## src/rtl/fetch_unit_pkg.sv

```systemverilog
// Shared constants for the instruction fetch unit and the control unit that consumes its opcode.
// Word, opcode and PC sizes, the opcode bit positions and the fetch state encodings.
package fetch_unit_pkg;

   localparam int opcode_size = 5;
   localparam int instr_size  = 16;
   localparam int pc_size     = 8;

   // Opcode field shared with the control unit's decode ROM
   localparam int opcode_msb  = instr_size - 1;
   localparam int opcode_lsb  = instr_size - opcode_size;

   typedef enum logic [1:0] {
      ST_IDLE     = 2'd0,
      ST_WAIT     = 2'd1,
      ST_REDIRECT = 2'd2
   } fetch_state_e;

endpackage

```

## src/rtl/fetch_unit_prefetch_buf.sv

```systemverilog
// One-entry prefetch buffer: one instruction word plus the address it was fetched from.
// Only present when FETCH_PREFETCH_EN is defined; flush wins over fill, fill wins over take.
`ifdef FETCH_PREFETCH_EN
module fetch_unit_prefetch_buf #(
   parameter int ADDR_W = 8,
   parameter int DATA_W = 16
) (
   input  logic              clk,
   input  logic              rst,
   input  logic              fill,
   input  logic [DATA_W-1:0] fill_data,
   input  logic [ADDR_W-1:0] fill_addr,
   input  logic              take,
   input  logic              flush,
   output logic              valid,
   output logic [DATA_W-1:0] data,
   output logic [ADDR_W-1:0] addr
);

   always_ff @(posedge clk) begin
      if (rst) begin
         valid <= 1'b0;
         data  <= '0;
         addr  <= '0;
      end else begin
         if (flush) begin
            valid <= 1'b0;
         end else if (fill) begin
            valid <= 1'b1;
         end else if (take) begin
            valid <= 1'b0;
         end
         if (fill && !flush) begin
            data <= fill_data;
            addr <= fill_addr;
         end
      end
   end

endmodule
`endif

```

## src/rtl/fetch_unit.sv

```systemverilog
// Instruction fetch unit: owns PC and IR, fetches words over imem req/ack, presents the opcode.
// Optional one-entry prefetch is enabled by defining FETCH_PREFETCH_EN.
module fetch_unit
   import fetch_unit_pkg::*;
#(
   parameter int ADDR_W  = pc_size,
   parameter int INSTR_W = instr_size
) (
   input  logic                   clk,
   input  logic                   rst,
   input  logic                   fetch_req,
   input  logic                   pc_load,
   input  logic [ADDR_W-1:0]      pc_load_val,
   output logic                   imem_req,
   output logic [ADDR_W-1:0]      imem_addr,
   input  logic                   imem_ack,
   input  logic [INSTR_W-1:0]     imem_data,
   output logic [INSTR_W-1:0]     ir,
   output logic [opcode_size-1:0] opcode,
   output logic [ADDR_W-1:0]      pc,
   output logic                   ir_valid,
   output logic                   busy,
   output fetch_state_e           dbg_state
);

   // Handshake: imem_req rises together with imem_addr and both hold steady until the
   // cycle imem_ack is sampled high; req then drops. An ack with no request outstanding
   // (IDLE, REDIRECT, or after reset) is ignored.

   fetch_state_e       state_q, state_n;
   logic [ADDR_W-1:0]  pc_q, pc_n, pc_eff;
   logic [INSTR_W-1:0] ir_q, ir_n;
   logic               req_q, req_n;
   logic [ADDR_W-1:0]  addr_q, addr_n;
   logic               irv_q, irv_n;
   logic               pend_q, pend_n;
   logic [ADDR_W-1:0]  tgt_q, tgt_n;

`ifdef FETCH_PREFETCH_EN
   // demand: the control unit is waiting on the outstanding fetch.
   // armed: prefetching starts only once the IR has been loaded at least once.
   logic               demand_q, demand_n;
   logic               armed_q, armed_n;
   logic               buf_fill, buf_take, buf_flush;
   logic               buf_valid, buf_hit;
   logic [INSTR_W-1:0] buf_data;
   logic [ADDR_W-1:0]  buf_addr;

   fetch_unit_prefetch_buf #(
      .ADDR_W (ADDR_W),
      .DATA_W (INSTR_W)
   ) prefetch_buf (
      .clk       (clk),
      .rst       (rst),
      .fill      (buf_fill),
      .fill_data (imem_data),
      .fill_addr (addr_q),
      .take      (buf_take),
      .flush     (buf_flush),
      .valid     (buf_valid),
      .data      (buf_data),
      .addr      (buf_addr)
   );

   assign buf_hit = buf_valid && (buf_addr == pc_q);
`endif

   assign pc_eff = pc_load ? pc_load_val : pc_q;

   always_ff @(posedge clk) begin
      if (rst) begin
         state_q  <= ST_IDLE;
         pc_q     <= '0;
         ir_q     <= '0;
         req_q    <= 1'b0;
         addr_q   <= '0;
         irv_q    <= 1'b0;
         pend_q   <= 1'b0;
         tgt_q    <= '0;
`ifdef FETCH_PREFETCH_EN
         demand_q <= 1'b0;
         armed_q  <= 1'b0;
`endif
      end else begin
         state_q  <= state_n;
         pc_q     <= pc_n;
         ir_q     <= ir_n;
         req_q    <= req_n;
         addr_q   <= addr_n;
         irv_q    <= irv_n;
         pend_q   <= pend_n;
         tgt_q    <= tgt_n;
`ifdef FETCH_PREFETCH_EN
         demand_q <= demand_n;
         armed_q  <= armed_n;
`endif
      end
   end

   always_comb begin
      state_n   = state_q;
      pc_n      = pc_q;
      ir_n      = ir_q;
      req_n     = req_q;
      addr_n    = addr_q;
      irv_n     = 1'b0;
      pend_n    = pend_q;
      tgt_n     = tgt_q;
`ifdef FETCH_PREFETCH_EN
      demand_n  = demand_q;
      armed_n   = armed_q;
      buf_fill  = 1'b0;
      buf_take  = 1'b0;
      buf_flush = pc_load;
`endif
      unique case (state_q)
         ST_IDLE: begin
            // A jump in the same cycle as a request is fetched from the new target
            pc_n = pc_eff;
`ifdef FETCH_PREFETCH_EN
            if (fetch_req && buf_hit && !pc_load) begin
               ir_n     = buf_data;
               pc_n     = pc_q + ADDR_W'(1);
               irv_n    = 1'b1;
               buf_take = 1'b1;
               armed_n  = 1'b1;
               req_n    = 1'b1;
               addr_n   = pc_q + ADDR_W'(1);
               demand_n = 1'b0;
               state_n  = ST_WAIT;
            end else if (fetch_req || (armed_q && (!buf_valid || pc_load))) begin
               req_n    = 1'b1;
               addr_n   = pc_eff;
               demand_n = fetch_req;
               state_n  = ST_WAIT;
            end
`else
            if (fetch_req) begin
               req_n   = 1'b1;
               addr_n  = pc_eff;
               state_n = ST_WAIT;
            end
`endif
         end

         ST_WAIT: begin
            if (pc_load) begin
               pend_n = 1'b1;
               tgt_n  = pc_load_val;
            end
`ifdef FETCH_PREFETCH_EN
            if (fetch_req) begin
               demand_n = 1'b1;
            end
`endif
            if (imem_ack) begin
               req_n   = 1'b0;
               state_n = ST_IDLE;
               if (pc_load || pend_q) begin
                  // Word belongs to the abandoned path: drop it and refetch the target
                  pc_n    = pc_load ? pc_load_val : tgt_q;
                  pend_n  = 1'b0;
                  state_n = ST_REDIRECT;
`ifdef FETCH_PREFETCH_EN
               end else if (!demand_n) begin
                  buf_fill = 1'b1;
`endif
               end else begin
                  ir_n  = imem_data;
                  pc_n  = pc_q + ADDR_W'(1);
                  irv_n = 1'b1;
`ifdef FETCH_PREFETCH_EN
                  demand_n = 1'b0;
                  armed_n  = 1'b1;
`endif
               end
            end
         end

         ST_REDIRECT: begin
            pc_n    = pc_eff;
            req_n   = 1'b1;
            addr_n  = pc_eff;
            state_n = ST_WAIT;
`ifdef FETCH_PREFETCH_EN
            if (fetch_req) begin
               demand_n = 1'b1;
            end
`endif
         end

         default: begin
            state_n = ST_IDLE;
         end
      endcase
   end

   assign imem_req  = req_q;
   assign imem_addr = addr_q;
   assign ir        = ir_q;
   assign opcode    = ir_q[INSTR_W-1 -: opcode_size];
   assign pc        = pc_q;
   assign ir_valid  = irv_q;
   assign dbg_state = state_q;
`ifdef FETCH_PREFETCH_EN
   assign busy      = demand_q;
`else
   assign busy      = (state_q != ST_IDLE);
`endif

endmodule

```

## config.mk

```make
export PLATFORM = asap7
export DESIGN_NAME = fetch_unit
export DESIGN_NICKNAME = d
export VERILOG_FILES = /design/src/rtl/fetch_unit_pkg.sv /design/src/rtl/fetch_unit_prefetch_buf.sv /design/src/rtl/fetch_unit.sv
export SDC_FILE = /design/constraint.sdc
export NUM_CORES = 1
export LEC_CHECK = 0
export ABC_AREA = 0
export BUFFER_PORTS_ARGS = -buffer_cell BUFx4_ASAP7_75t_R
export CORE_MARGIN = 2.5
export CORE_UTILIZATION = 54
export CORNER = TC
export DETAILED_ROUTE_END_ITERATION = 10
export PLACE_DENSITY = 0.87
export SLEW_MARGIN = 20
export SYNTH_ARGS = -nofsm -noshare
export SYNTH_HDL_FRONTEND = slang
export SYNTH_SLANG_ARGS = --single-unit
```

## constraint.sdc

```tcl
# times in ps, capacitances in fF
create_clock -name clk -period 260 [get_ports clk]
set_input_delay 52 -clock clk [delete_from_list [all_inputs] [get_ports clk]]
set_output_delay 52 -clock clk [all_outputs]
set_load 2 [all_outputs]
```

Word level (Yosys, flattened, before mapping)
Cells that the tools add are included.

word-level totals
  output and inout port bits = 42
  word-level logic and storage cells = 47
  bits in registers = 45

operators by class
  eq/ne operators = 4
  multiplexer cells = 18
  $add $sub $neg = 1
  reduce and logical (&&, ||, !) cells = 13
  bitwise logic cells = 3

operators by type and width
  cell                                                             count
  8-bit two-way mux                                                5
  8-bit case mux with 2 select lines                               2
  8-bit by 1-bit adder with 8-bit output, second input constant    1
  1-bit two-way mux                                                6
  2-bit two-way mux                                                3
  2-bit case mux with 3 select lines                               1
  2-bit AND reduction                                              3
  3-bit AND reduction                                              2
  2-bit nonzero test                                               3
  2-bit inequality test, second input constant                     2
  1-bit inverter                                                   3
  1-bit case mux with 3 select lines                               1
  3-bit nonzero test                                               1
  3-bit OR reduction                                               1
  2-bit by 1-bit == test with 1-bit output, second input constant  1
  2-bit == test, second input constant                             1
  2-bit zero test                                                  1
  2-bit OR reduction                                               1
  1-bit logical OR                                                 1

Depth between registers and ports, before layout
Gate-level depths: netlist of run 1.

  word-level depth = 4
  depth in mapped cells = 7
  gate-level depth less buffers = 4

Worst setup path after synthesis of run 1
Ideal clock, no wire load.

  kind = register to register
  from = register pc_q[1], in the netlist pc[1]
  to = register pc_q[5], in the netlist pc[5]
  required time = 238.8 ps
  slack = 30.0 ps
  period minus slack after synthesis = 230.0 ps
  stages on the path, launching flop included = 5
  buffers on the path = 0
  arrival = 208.8 ps
  library setup time = 21.2 ps
  cells stage by stage = DFFHQNx1 -> OR5x1 -> XNOR2x1 -> OR5x1 -> OAI21x1

on the way
  cells in the longest elaborated chain, start to end = 4

ends and longest elaborated chain
  element                                 line               source
  start, declared                         fetch_unit.sv:31   logic [ADDR_W-1:0] pc_q, pc_n, pc_eff;
  start signal, assigned                  fetch_unit.sv:86   pc_q <= pc_n;
  8-bit by 1-bit adder with 8-bit output  fetch_unit.sv:170  pc_n = pc_q + ADDR_W'(1);
  8-bit two-way mux                       fetch_unit.sv:159  if (pc_load || pend_q) begin
  8-bit two-way mux                       fetch_unit.sv:156  if (imem_ack) begin
  8-bit case mux with 2 select lines      fetch_unit.sv:116  unique case (state_q)

Every way passes these cells. The select of a mux whose other input is x is not followed.
A chain may end at the register's enable or synchronous reset.

Worst setup path in the final report of run 1
  from = register state_q[0], in the netlist dbg_state[0]
  to = output dbg_state[0]

RTL lines
  element                 line              source
  start, declared         fetch_unit.sv:30  fetch_state_e state_q, state_n;
  start signal, assigned  fetch_unit.sv:85  state_q <= state_n;
  end, declared           fetch_unit.sv:23  output fetch_state_e dbg_state

No word-level cell between the ends.

==> impl_metrics.yaml, run 1 <==
clocking:
  cts_buffers: 5
  path_clk_slew_ps: 41
  clock_sinks: 45
  cts.htree.levels: 2
  cts_tree: "done"
  cts_buffer_depth: 2
  root_buffer: "BUFx2"
  worstSkewPairLatency_ps: 55
placement:
  place.gp.congestion: 0.545
  dpl_worst_slack_ps: 18.5
  placed_area_um2: 42.3
  hpwlAfterDp_um: 645
  io_buffer_count: 70
  dp_cells: 385
yosys:
  yosys.area.top_type: "DFFHQNx1"
  ys_ff_latch: 45
  synth_area_um2: 34.4
  netlist_top_cells_area: "DFFHQNx1 (38%), OA211x2 (12%), NAND2x1 (9.9%)"
  synth_top_area_frac: 0.381
  async_flop_share: 0
  syn_avg_cell_area_um2: 0.128
  synth_warnings: 1
  syn-num-nets: 299
  synth-main-ff-cell: "DFFHQNx1"
  yosysUniqueCellTypes: 31
  synth_cells: 270
  yosysSeqAreaShare: 0.381
worst_setup_path:
  startpoint_type: "flop"
  cp.required_ps: 208
  worstReg2RegStart: "dbg_state[1]$_SDFFE_PP0P_"
  path_max_fanout: 7
  worst_path_max_delay_cell: "DFFHQNx1"
  path_class: "reg2out"
  endpoint_kind: "primary output"
  r2r_setup_slack_ps: 21
  rr_endpoint: "ir[2]$_SDFFE_PP0P_"
  arrival_ps: 201
  worstRegToRegCells: 6
  max_stage_delay_ps: 67
  path_cells: "INVx1 -> BUFx4"
route:
  dr.pass1.iters: 4
  dr_total_vias: 2668
  wire_per_inst_um: 2.04
  drt_iter0_drc: 108
  drt-vias-per-instance: 6.77
  drt_drc_violations_left: 0
  routed_wl_um: 803
  final_antenna_net_count: 0
min_path:
  min_path_type: "in2reg"
  worstHoldStart: "rst"
  min_path_cells: 2
  hold-path-endpoint: "imem_addr[7]$_SDFFE_PP0P_"
layout:
  final_common_cell: "BUFx4"
  fin_cells: 394
  drive_above_1_share: 0.435
  final_util: 0.720
  syn_to_final_growth_pct: 25.5
  nets: 366
  final_cell_mix: "BUFx4 (70), DFFHQNx1 (45), INVx1 (40)"
  n_antenna_cell: 0
  final_cell_area_um2: 43.2
  nFillCells: 335
timing:
  report.final.slew_viol_count: 0
  worst_pin_slew_ps: 70.2
  final.setup.tns_ps: 0
  fmax_mhz: 3950
  worst_slack_ps: 6.85
  rsz0062_at_grt: "yes"
  max-slew-margin-rel: 0.781
  fin_crit_sh: 0.974
  hold_viol: 0
  fin_skew_ps: 5.38
  finalSetupViolCount: 0
  fin_crit_ps: 253
  hold_slack_ps: 17.4
power:
  vdd_drop_max_v: 0.00334
  p_leak_nw: 41.8
  powerDensity_nw_per_um2: 10800
  power_mw: 0.469
grt:
  grt_overflow_total: 0
  grt_pass1_vias: 2511
  grt_first_pass_wirelength_um: 1250
  grt_max_degree: 34
  grt_usage: 0.0583
die:
  initial_utilization: 0.574
  die_w_um: 13.0
  coreArea_um2: 60.0
  die_h_um: 13.0
  io_pins: 71
  die-area_um2: 169
  rows: 28
run_status:
  status: "completed"
job:
  cap_violations: 0
[state kept, by name (all words and copies together), names as in the netlist]
| signal | cells |
|---|---|
| tgt_q | 8 |
| pc | 8 |
| ir_valid | 1 |
| pend_q | 1 |
| imem_req | 1 |
| imem_addr | 8 |
| ir | 16 |
| dbg_state | 2 |
[synth_stat cells, types with 5 or more instances]
cell / instances
BUFx3: 5
NAND2x1: 39
AO21x1: 8
NOR2x1: 5
OA21x2: 5
OR2x2: 7
AND3x1: 5
OAI21x1: 12
OR3x1: 6
OA211x2: 36
INVx1: 40
AOI211x1: 6
DFFHQNx1: 45
BUFx2: 15
[worst max-delay path, delay by kind of cell, from the launching register on]
kind,cells,cell delay [ps]
flops,1,67
buf+inv,2,78
[report_power, final]
group	switching (mW)	total (mW)	internal [mW]
sequential	0.0103	0.231	0.221
combinational	0.0543	0.116	0.0621
clock	0.0652	0.121	0.0555
[routing by layer]
metal,vias to the layer above,global-route usage,wire length (um)
M1,1057,-,-
M2,1369,0.112,260
M3,195,0.109,360
M4,47,0.0362,116
M5,0,0.0308,67
M6,0,0,0
M7,-,0,0
[worst max-delay path by stage]
stage,from,end,slack [ps],depth (start not counted)
after floorplan,pc[1]$_SDFFE_PP0P_,pc[5]$_SDFFE_PP0P_,30,4
after global placement,pc_load,pc[7]$_SDFFE_PP0P_,22,5
after detailed placement,imem_ack,ir[6]$_SDFFE_PP0P_,19,6
after CTS,dbg_state[0]$_SDFFE_PP0P_,busy,6,3
after global routing,dbg_state[0]$_SDFFE_PP0P_,dbg_state[0],-0.7,2
final,dbg_state[0]$_SDFFE_PP0P_,dbg_state[0],7,2
[cell families after synthesis]
| kind of cell | count (synthesis) | share of synthesized area |
|---|---|---|
| AND/OR/NAND/NOR | 75 | 0.198 |
| buffers and inverters | 67 | 0.127 |
| AO/OA/AOI/OAI | 82 | 0.289 |
| flip-flops | 45 | 0.381 |
| XOR/XNOR | 1 | 0.00508 |
[timing repair]
| action | CTS | global route |
|---|---|---|
| hold buffers | 0 | 0 |
| gates resized for setup | 0 | 1 |
| setup buffers | 1 | 0 |
| cloned | 0 | 0 |
| endpoints found under the setup margin | 1 | 1 |
[cell type report]
| cell class | instances | area [um^2] | share of cell area |
|---|---|---|---|
| multi-input combinational | 158 | 17.0 | 0.392 |
| sequential | 45 | 13.1 | 0.304 |
| timing repair buffer | 86 | 8.81 | 0.204 |
| inverter | 41 | 1.87 | 0.0432 |
| tap | 56 | 1.63 | 0.0378 |
| clock buffer | 8 | 0.846 | 0.0196 |
(Power assumes the default switching activity.)
==> run 2: changes to the inputs <==
--- a/config.mk
+++ b/config.mk
@@ -8,10 +8,10 @@
 export ABC_AREA = 0
 export BUFFER_PORTS_ARGS = -buffer_cell BUFx4_ASAP7_75t_R
 export CORE_MARGIN = 2.5
-export CORE_UTILIZATION = 54
+export CORE_UTILIZATION = 40
 export CORNER = TC
 export DETAILED_ROUTE_END_ITERATION = 10
-export PLACE_DENSITY = 0.87
+export PLACE_DENSITY = 0.69
 export SLEW_MARGIN = 20
 export SYNTH_ARGS = -nofsm -noshare
 export SYNTH_HDL_FRONTEND = slang
==> run 2 against run 1 <==
Sequential power hardly changed. Clock power fell by 19%. Combinational power barely moved. Power shrank 4.5%. Worst setup slack better by 0.88 ps. Cell count is 2.8% higher. Via count decreased by 2.7%. Register-to-register slack lost 6 ps.
==> impl_metrics.yaml, run 2 (synthesis gave the netlist of run 1 again) <==
run_status:
  status: "completed"
die:
  die_h_um: 14.3
  coreArea_um2: 82.3
  io_pins: 71
  rows: 33
  die-area_um2: 204
  die_w_um: 14.3
  initial_utilization: 0.419
min_path:
  min_path_cells: 2
  min_path_type: "in2reg"
layout:
  final_cell_mix: "BUFx4 (70), DFFHQNx1 (45), INVx1 (39)"
  drive_above_1_share: 0.442
  nets: 367
  final_common_cell: "BUFx4"
  final_cell_area_um2: 43.5
  n_antenna_cell: 0
  syn_to_final_growth_pct: 26.3
  final_util: 0.529
  largest_reg_flops: 16
grt:
  grt_first_pass_wirelength_um: 1270
  grt_usage: 0.0476
  grt_pass1_vias: 2428
  grt_max_degree: 34
  grt_overflow_total: 0
worst_setup_path:
  path_cells: "BUFx6f -> NAND2x2 -> BUFx4"
  max_stage_delay_ps: 72
  worstRegToRegCells: 5
  cp.required_ps: 208
  arrival_ps: 200
  path_class: "reg2out"
  startpoint_type: "flop"
  path_max_fanout: 14
  endpoint_kind: "primary output"
  worst_path_max_delay_cell: "DFFHQNx1"
clocking:
  path_clk_slew_ps: 43
  cts_buffers: 5
  cts_tree: "done"
  cts_hold_buf: 0
  cts.htree.levels: 2
  cts_buffer_depth: 2
  clock_sinks: 45
  worstSkewPairLatency_ps: 56
  root_buffer: "BUFx2"
timing:
  fin_crit_sh: 0.970
  hold_slack_ps: 15.3
  worst_pin_slew_ps: 70.7
  hold_viol: 0
  fin_skew_ps: 5.78
  worst_slack_ps: 7.73
  report.final.slew_viol_count: 0
  finalSetupViolCount: 0
  fmax_mhz: 3960
  fin_crit_ps: 252
  max-slew-margin-rel: 0.779
power:
  pwr-share-clk: 0.220
  power_switching_mw: 0.131
  internal_power_mw: 0.316
  power_frac_seq: 0.518
  powerDensity_nw_per_um2: 10300
  swShare: 0.294
  vdd_drop_max_v: 0.00296
  p_leak_nw: 41.8
  pwr-share-comb: 0.262
placement:
  io_buffer_count: 70
  dpl_worst_slack_ps: 15.9
  hpwlAfterDp_um: 645
  placed_area_um2: 42.5
  place.gp.congestion: 0.576
route:
  drt_drc_violations_left: 0
  dr.pass1.iters: 4
  routed_wl_um: 813
  drt_iter0_drc: 66
  final_antenna_net_count: 0
  drt-vias-per-instance: 6.41
  wire_per_inst_um: 2.01
  dr_total_vias: 2595
job:
  cap_violations: 0
run 2: worst paths after layout:
path	from	to	slack, ps
worst max-delay path	dbg_state[0]$_SDFFE_PP0P_	busy	8
worst min-delay path	rst	imem_addr[5]$_SDFFE_PP0P_	15
worst max register to register	dbg_state[0]$_SDFFE_PP0P_	pc[1]$_SDFFE_PP0P_	16
worst min register to register	imem_addr[5]$_SDFFE_PP0P_	imem_addr[5]$_SDFFE_PP0P_	57
run 2: stage by stage:
step	setup TNS (ps)	power (mW)	instances
after floorplan	0	0.317	270
after global placement	0	0.357	395
after detailed placement	0	0.357	395
after CTS	-2.79	0.449	404
after global routing	-0.198	0.462	405
final	0	0.447	405
run 2: routing by layer:
| layer | vias to the layer above | part of all wire | global-route usage | wire length, um |
|---|---|---|---|---|
| M6 | 0 | 0 | 0 | 0 |
| M2 | 1326 | 0.37 | 0.0956 | 298 |
| M3 | 160 | 0.45 | 0.0874 | 367 |
| M7 | - | 0 | 0 | 0 |
| M1 | 1059 | - | - | - |
| M5 | 0 | 0.080 | 0.0272 | 65 |
| M4 | 50 | 0.10 | 0.0237 | 81 |
run 2: cell type report:
| cell class | instances | area, um^2 |
|---|---|---|
| Inverter | 41 | 1.88 |
| Timing Repair Buffer | 87 | 8.92 |
| Sequential cell | 45 | 13.1 |
| Clock inverter | 1 | 0.0729 |
| Multi-Input combinational cell | 158 | 17.0 |
| Fill cell | 456 | 38.8 |
| Tap cell | 66 | 1.92 |
| Clock buffer | 7 | 0.554 |
run 2: worst max-delay path: cells and delay by family, from the launching register on:
| family | cells | cell delay [ps] |
|---|---|---|
| AND/OR/NAND/NOR | 1 | 12 |
| flip-flops | 1 | 72 |
| buffers and inverters | 2 | 60 |
run 2: power by group through the flow:
stage          clock [mW]  combinational [mW]  sequential (mW)
6_report           0.0985               0.117            0.232
3_3_place_gp            0               0.116            0.241
3_5_place_dp            0               0.117            0.241
4_1_cts            0.0999               0.118            0.232
5_1_grt             0.105               0.124            0.233
2_1_floorplan           0              0.0759            0.241
run 2: repair_timing:
item                       CTS  global route
gates resized for setup      2             3
cloned                       0             0
setup endpoints to repair    2             2
setup buffers                1             1
==> run 3: changes to the inputs <==
--- a/config.mk
+++ b/config.mk
@@ -7,6 +7,7 @@
 export LEC_CHECK = 0
 export ABC_AREA = 0
 export BUFFER_PORTS_ARGS = -buffer_cell BUFx4_ASAP7_75t_R
+export CORE_ASPECT_RATIO = 0.6
 export CORE_MARGIN = 2.5
 export CORE_UTILIZATION = 40
 export CORNER = TC
==> constraint.sdc (replaced) <==
# times in ps, capacitances in fF
create_clock -name clk -period 282 [get_ports clk]
set_input_delay 56.4 -clock clk [delete_from_list [all_inputs] [get_ports clk]]
set_output_delay 56.4 -clock clk [all_outputs]
set_load 2 [all_outputs]
==> run 3 against run 2 <==
Sequential share of layout area up 0.42 points. Combinational power down 9%. Worst setup slack better by 4.2 ps. Flip-flop and latch count unchanged. Critical endpoint unchanged. First-iteration DRC count up 58%. Die area up 1.5%. Critical path type unchanged.
==> impl_metrics.yaml, run 3 (synthesis gave the netlist of run 1 again) <==
layout:
  nets: 361
  final_util: 0.532
  regArea_um2: 13.1
  final_cell_mix: "BUFx4 (75), DFFHQNx1 (45), INVx1 (39), NAND2x1 (39), OA211x2 (36)"
  syn_to_final_growth_pct: 24.6
  multi_input_area_um2: 17.0
  n_antenna_cell: 0
  largest_reg_flops: 16
  final_common_cell: "BUFx4"
  fin_cells: 383
  nFillCells: 445
  drive_above_1_share: 0.429
timing:
  fmax_mhz: 3700
  fin_crit_ps: 270
  worst_slack_ps: 11.9
  hold_viol: 0
  worst_pin_slew_ps: 75.2
  final.setup.tns_ps: 0
  report.final.slew_viol_count: 0
  finalSetupViolCount: 0
  rsz0062_at_grt: "no"
  fin_skew_ps: 3.75
  max-slew-margin-rel: 0.765
  fin_crit_sh: 0.958
route:
  drt_drc_violations_left: 0
  drt_iter0_drc: 104
  wl_m4_um: 134
  final_antenna_net_count: 0
  dr.pass1.iters: 3
  drt-vias-per-instance: 7.07
  wire_per_inst_um: 2.28
  dr_total_vias: 2706
  wl_m2_um: 347
  wl_m3_um: 346
  routed_wl_um: 875
worst_setup_path:
  path_cells: "BUFx6f -> NAND2x1 -> BUFx4"
  cp.required_ps: 226
  path_max_fanout: 14
  path_class: "reg2out"
  max_stage_delay_ps: 76
  endpoint_kind: "primary output"
  startpoint_type: "flop"
  worst_path_max_delay_cell: "DFFHQNx1"
  arrival_ps: 214
die:
  rows: 25
  die_w_um: 17.0
  io_pins: 71
  die-area_um2: 207
  die_h_um: 12.2
  coreArea_um2: 80.6
  initial_utilization: 0.428
clocking:
  cts_buffer_depth: 2
  root_buffer: "BUFx4"
  clock_sinks: 45
  cts_tree: "done"
  cts_setup_buffers: 0
  cts_hold_buf: 0
  worstSkewPairLatency_ps: 58
  cts_buffers: 5
  path_clk_slew_ps: 27
  cts.htree.levels: 2
grt:
  grt_overflow_total: 0
  grt_max_degree: 34
  grt_usage: 0.0498
  grt_first_pass_wirelength_um: 1300
  grt_pass1_vias: 2403
power:
  p_leak_nw: 41.6
  vdd_drop_max_v: 0.00376
  pwr-share-clk: 0.302
  power_switching_mw: 0.124
  swShare: 0.270
  pwr-share-comb: 0.230
  powerDensity_nw_per_um2: 10700
  power_frac_seq: 0.468
  internal_power_mw: 0.335
min_path:
  min_path_type: "in2reg"
placement:
  io_buffer_count: 70
  dp_cells: 375
  dpl_worst_slack_ps: 31.6
  hpwlAfterDp_um: 691
  place.gp.congestion: 0.557
run_status:
  status: "completed"
job:
  cap_violations: 0
-- run 3: cell count changes in the layout (fill, tap and decap cells not counted) --
cell,delta
BUFx24,+1
BUFx3,-5
BUFx4,+5
BUFx6f,-1
NAND2x1,+1
NAND2x2,-1
BUFx2,-6
-- run 3: area by class of cell --
cell class,count,share of cell area
Clock inverter,1,0.00170
Inverter,41,0.0438
Timing Repair Buffer,81,0.194
Multi-Input combinational cell,158,0.395
Clock buffer,7,0.0248
Tap cell,50,0.0340
Sequential cell,45,0.306
-- run 3: final timing paths --
check | startpoint | to | slack (ps) | cells after the start
setup / recovery | dbg_state[1]$_SDFFE_PP0P_ | busy | 12 | 3
hold / removal | rst | imem_addr[5]$_SDFFE_PP0P_ | 23 | 2
setup reg to reg | dbg_state[0]$_SDFFE_PP0P_ | ir[13]$_SDFFE_PP0P_ | 34 | 5
hold reg to reg | imem_addr[7]$_SDFFE_PP0P_ | imem_addr[7]$_SDFFE_PP0P_ | 59 | 1
-- run 3: worst max-delay path, delay by kind of cell, from the launching register on --
kind	cells	cell delay, ps
flops	1	76
buf+inv	2	63
simple gates	1	16
-- run 3: per-stage QoR --
step                      area, um^2  power [mW]  hold WS [ps]
after floorplan                 34.4       0.292          56.4
after global placement          41.7       0.329          58.3
after detailed placement        41.7       0.329          59.0
after CTS                       42.9       0.463          21.1
after global routing            42.9       0.474          20.1
final                           42.9       0.460          22.8
-- run 3: repair_timing --
item,in CTS,in global routing
endpoints found under the setup margin,0,1
hold endpoints to repair,0,0
gates resized for setup,0,1
-- run 3: power by group through the flow --
stage                     Clock, mW  Sequential (mW)  Combinational (mW)
after floorplan                   0            0.222              0.0700
after global placement            0            0.223               0.106
after detailed placement          0            0.223               0.107
after CTS                     0.141            0.215               0.107
after global routing          0.147            0.216               0.111
final                         0.139            0.215               0.106
-- run 3: routing by layer --
layer | vias up | GRT usage | part of all wire
M6 | 0 | 0 | 0
M3 | 175 | 0.0783 | 0.40
M1 | 1047 | - | -
M7 | - | 0 | 0
M4 | 52 | 0.0301 | 0.15
M2 | 1432 | 0.118 | 0.40
M5 | 0 | 0.0196 | 0.053
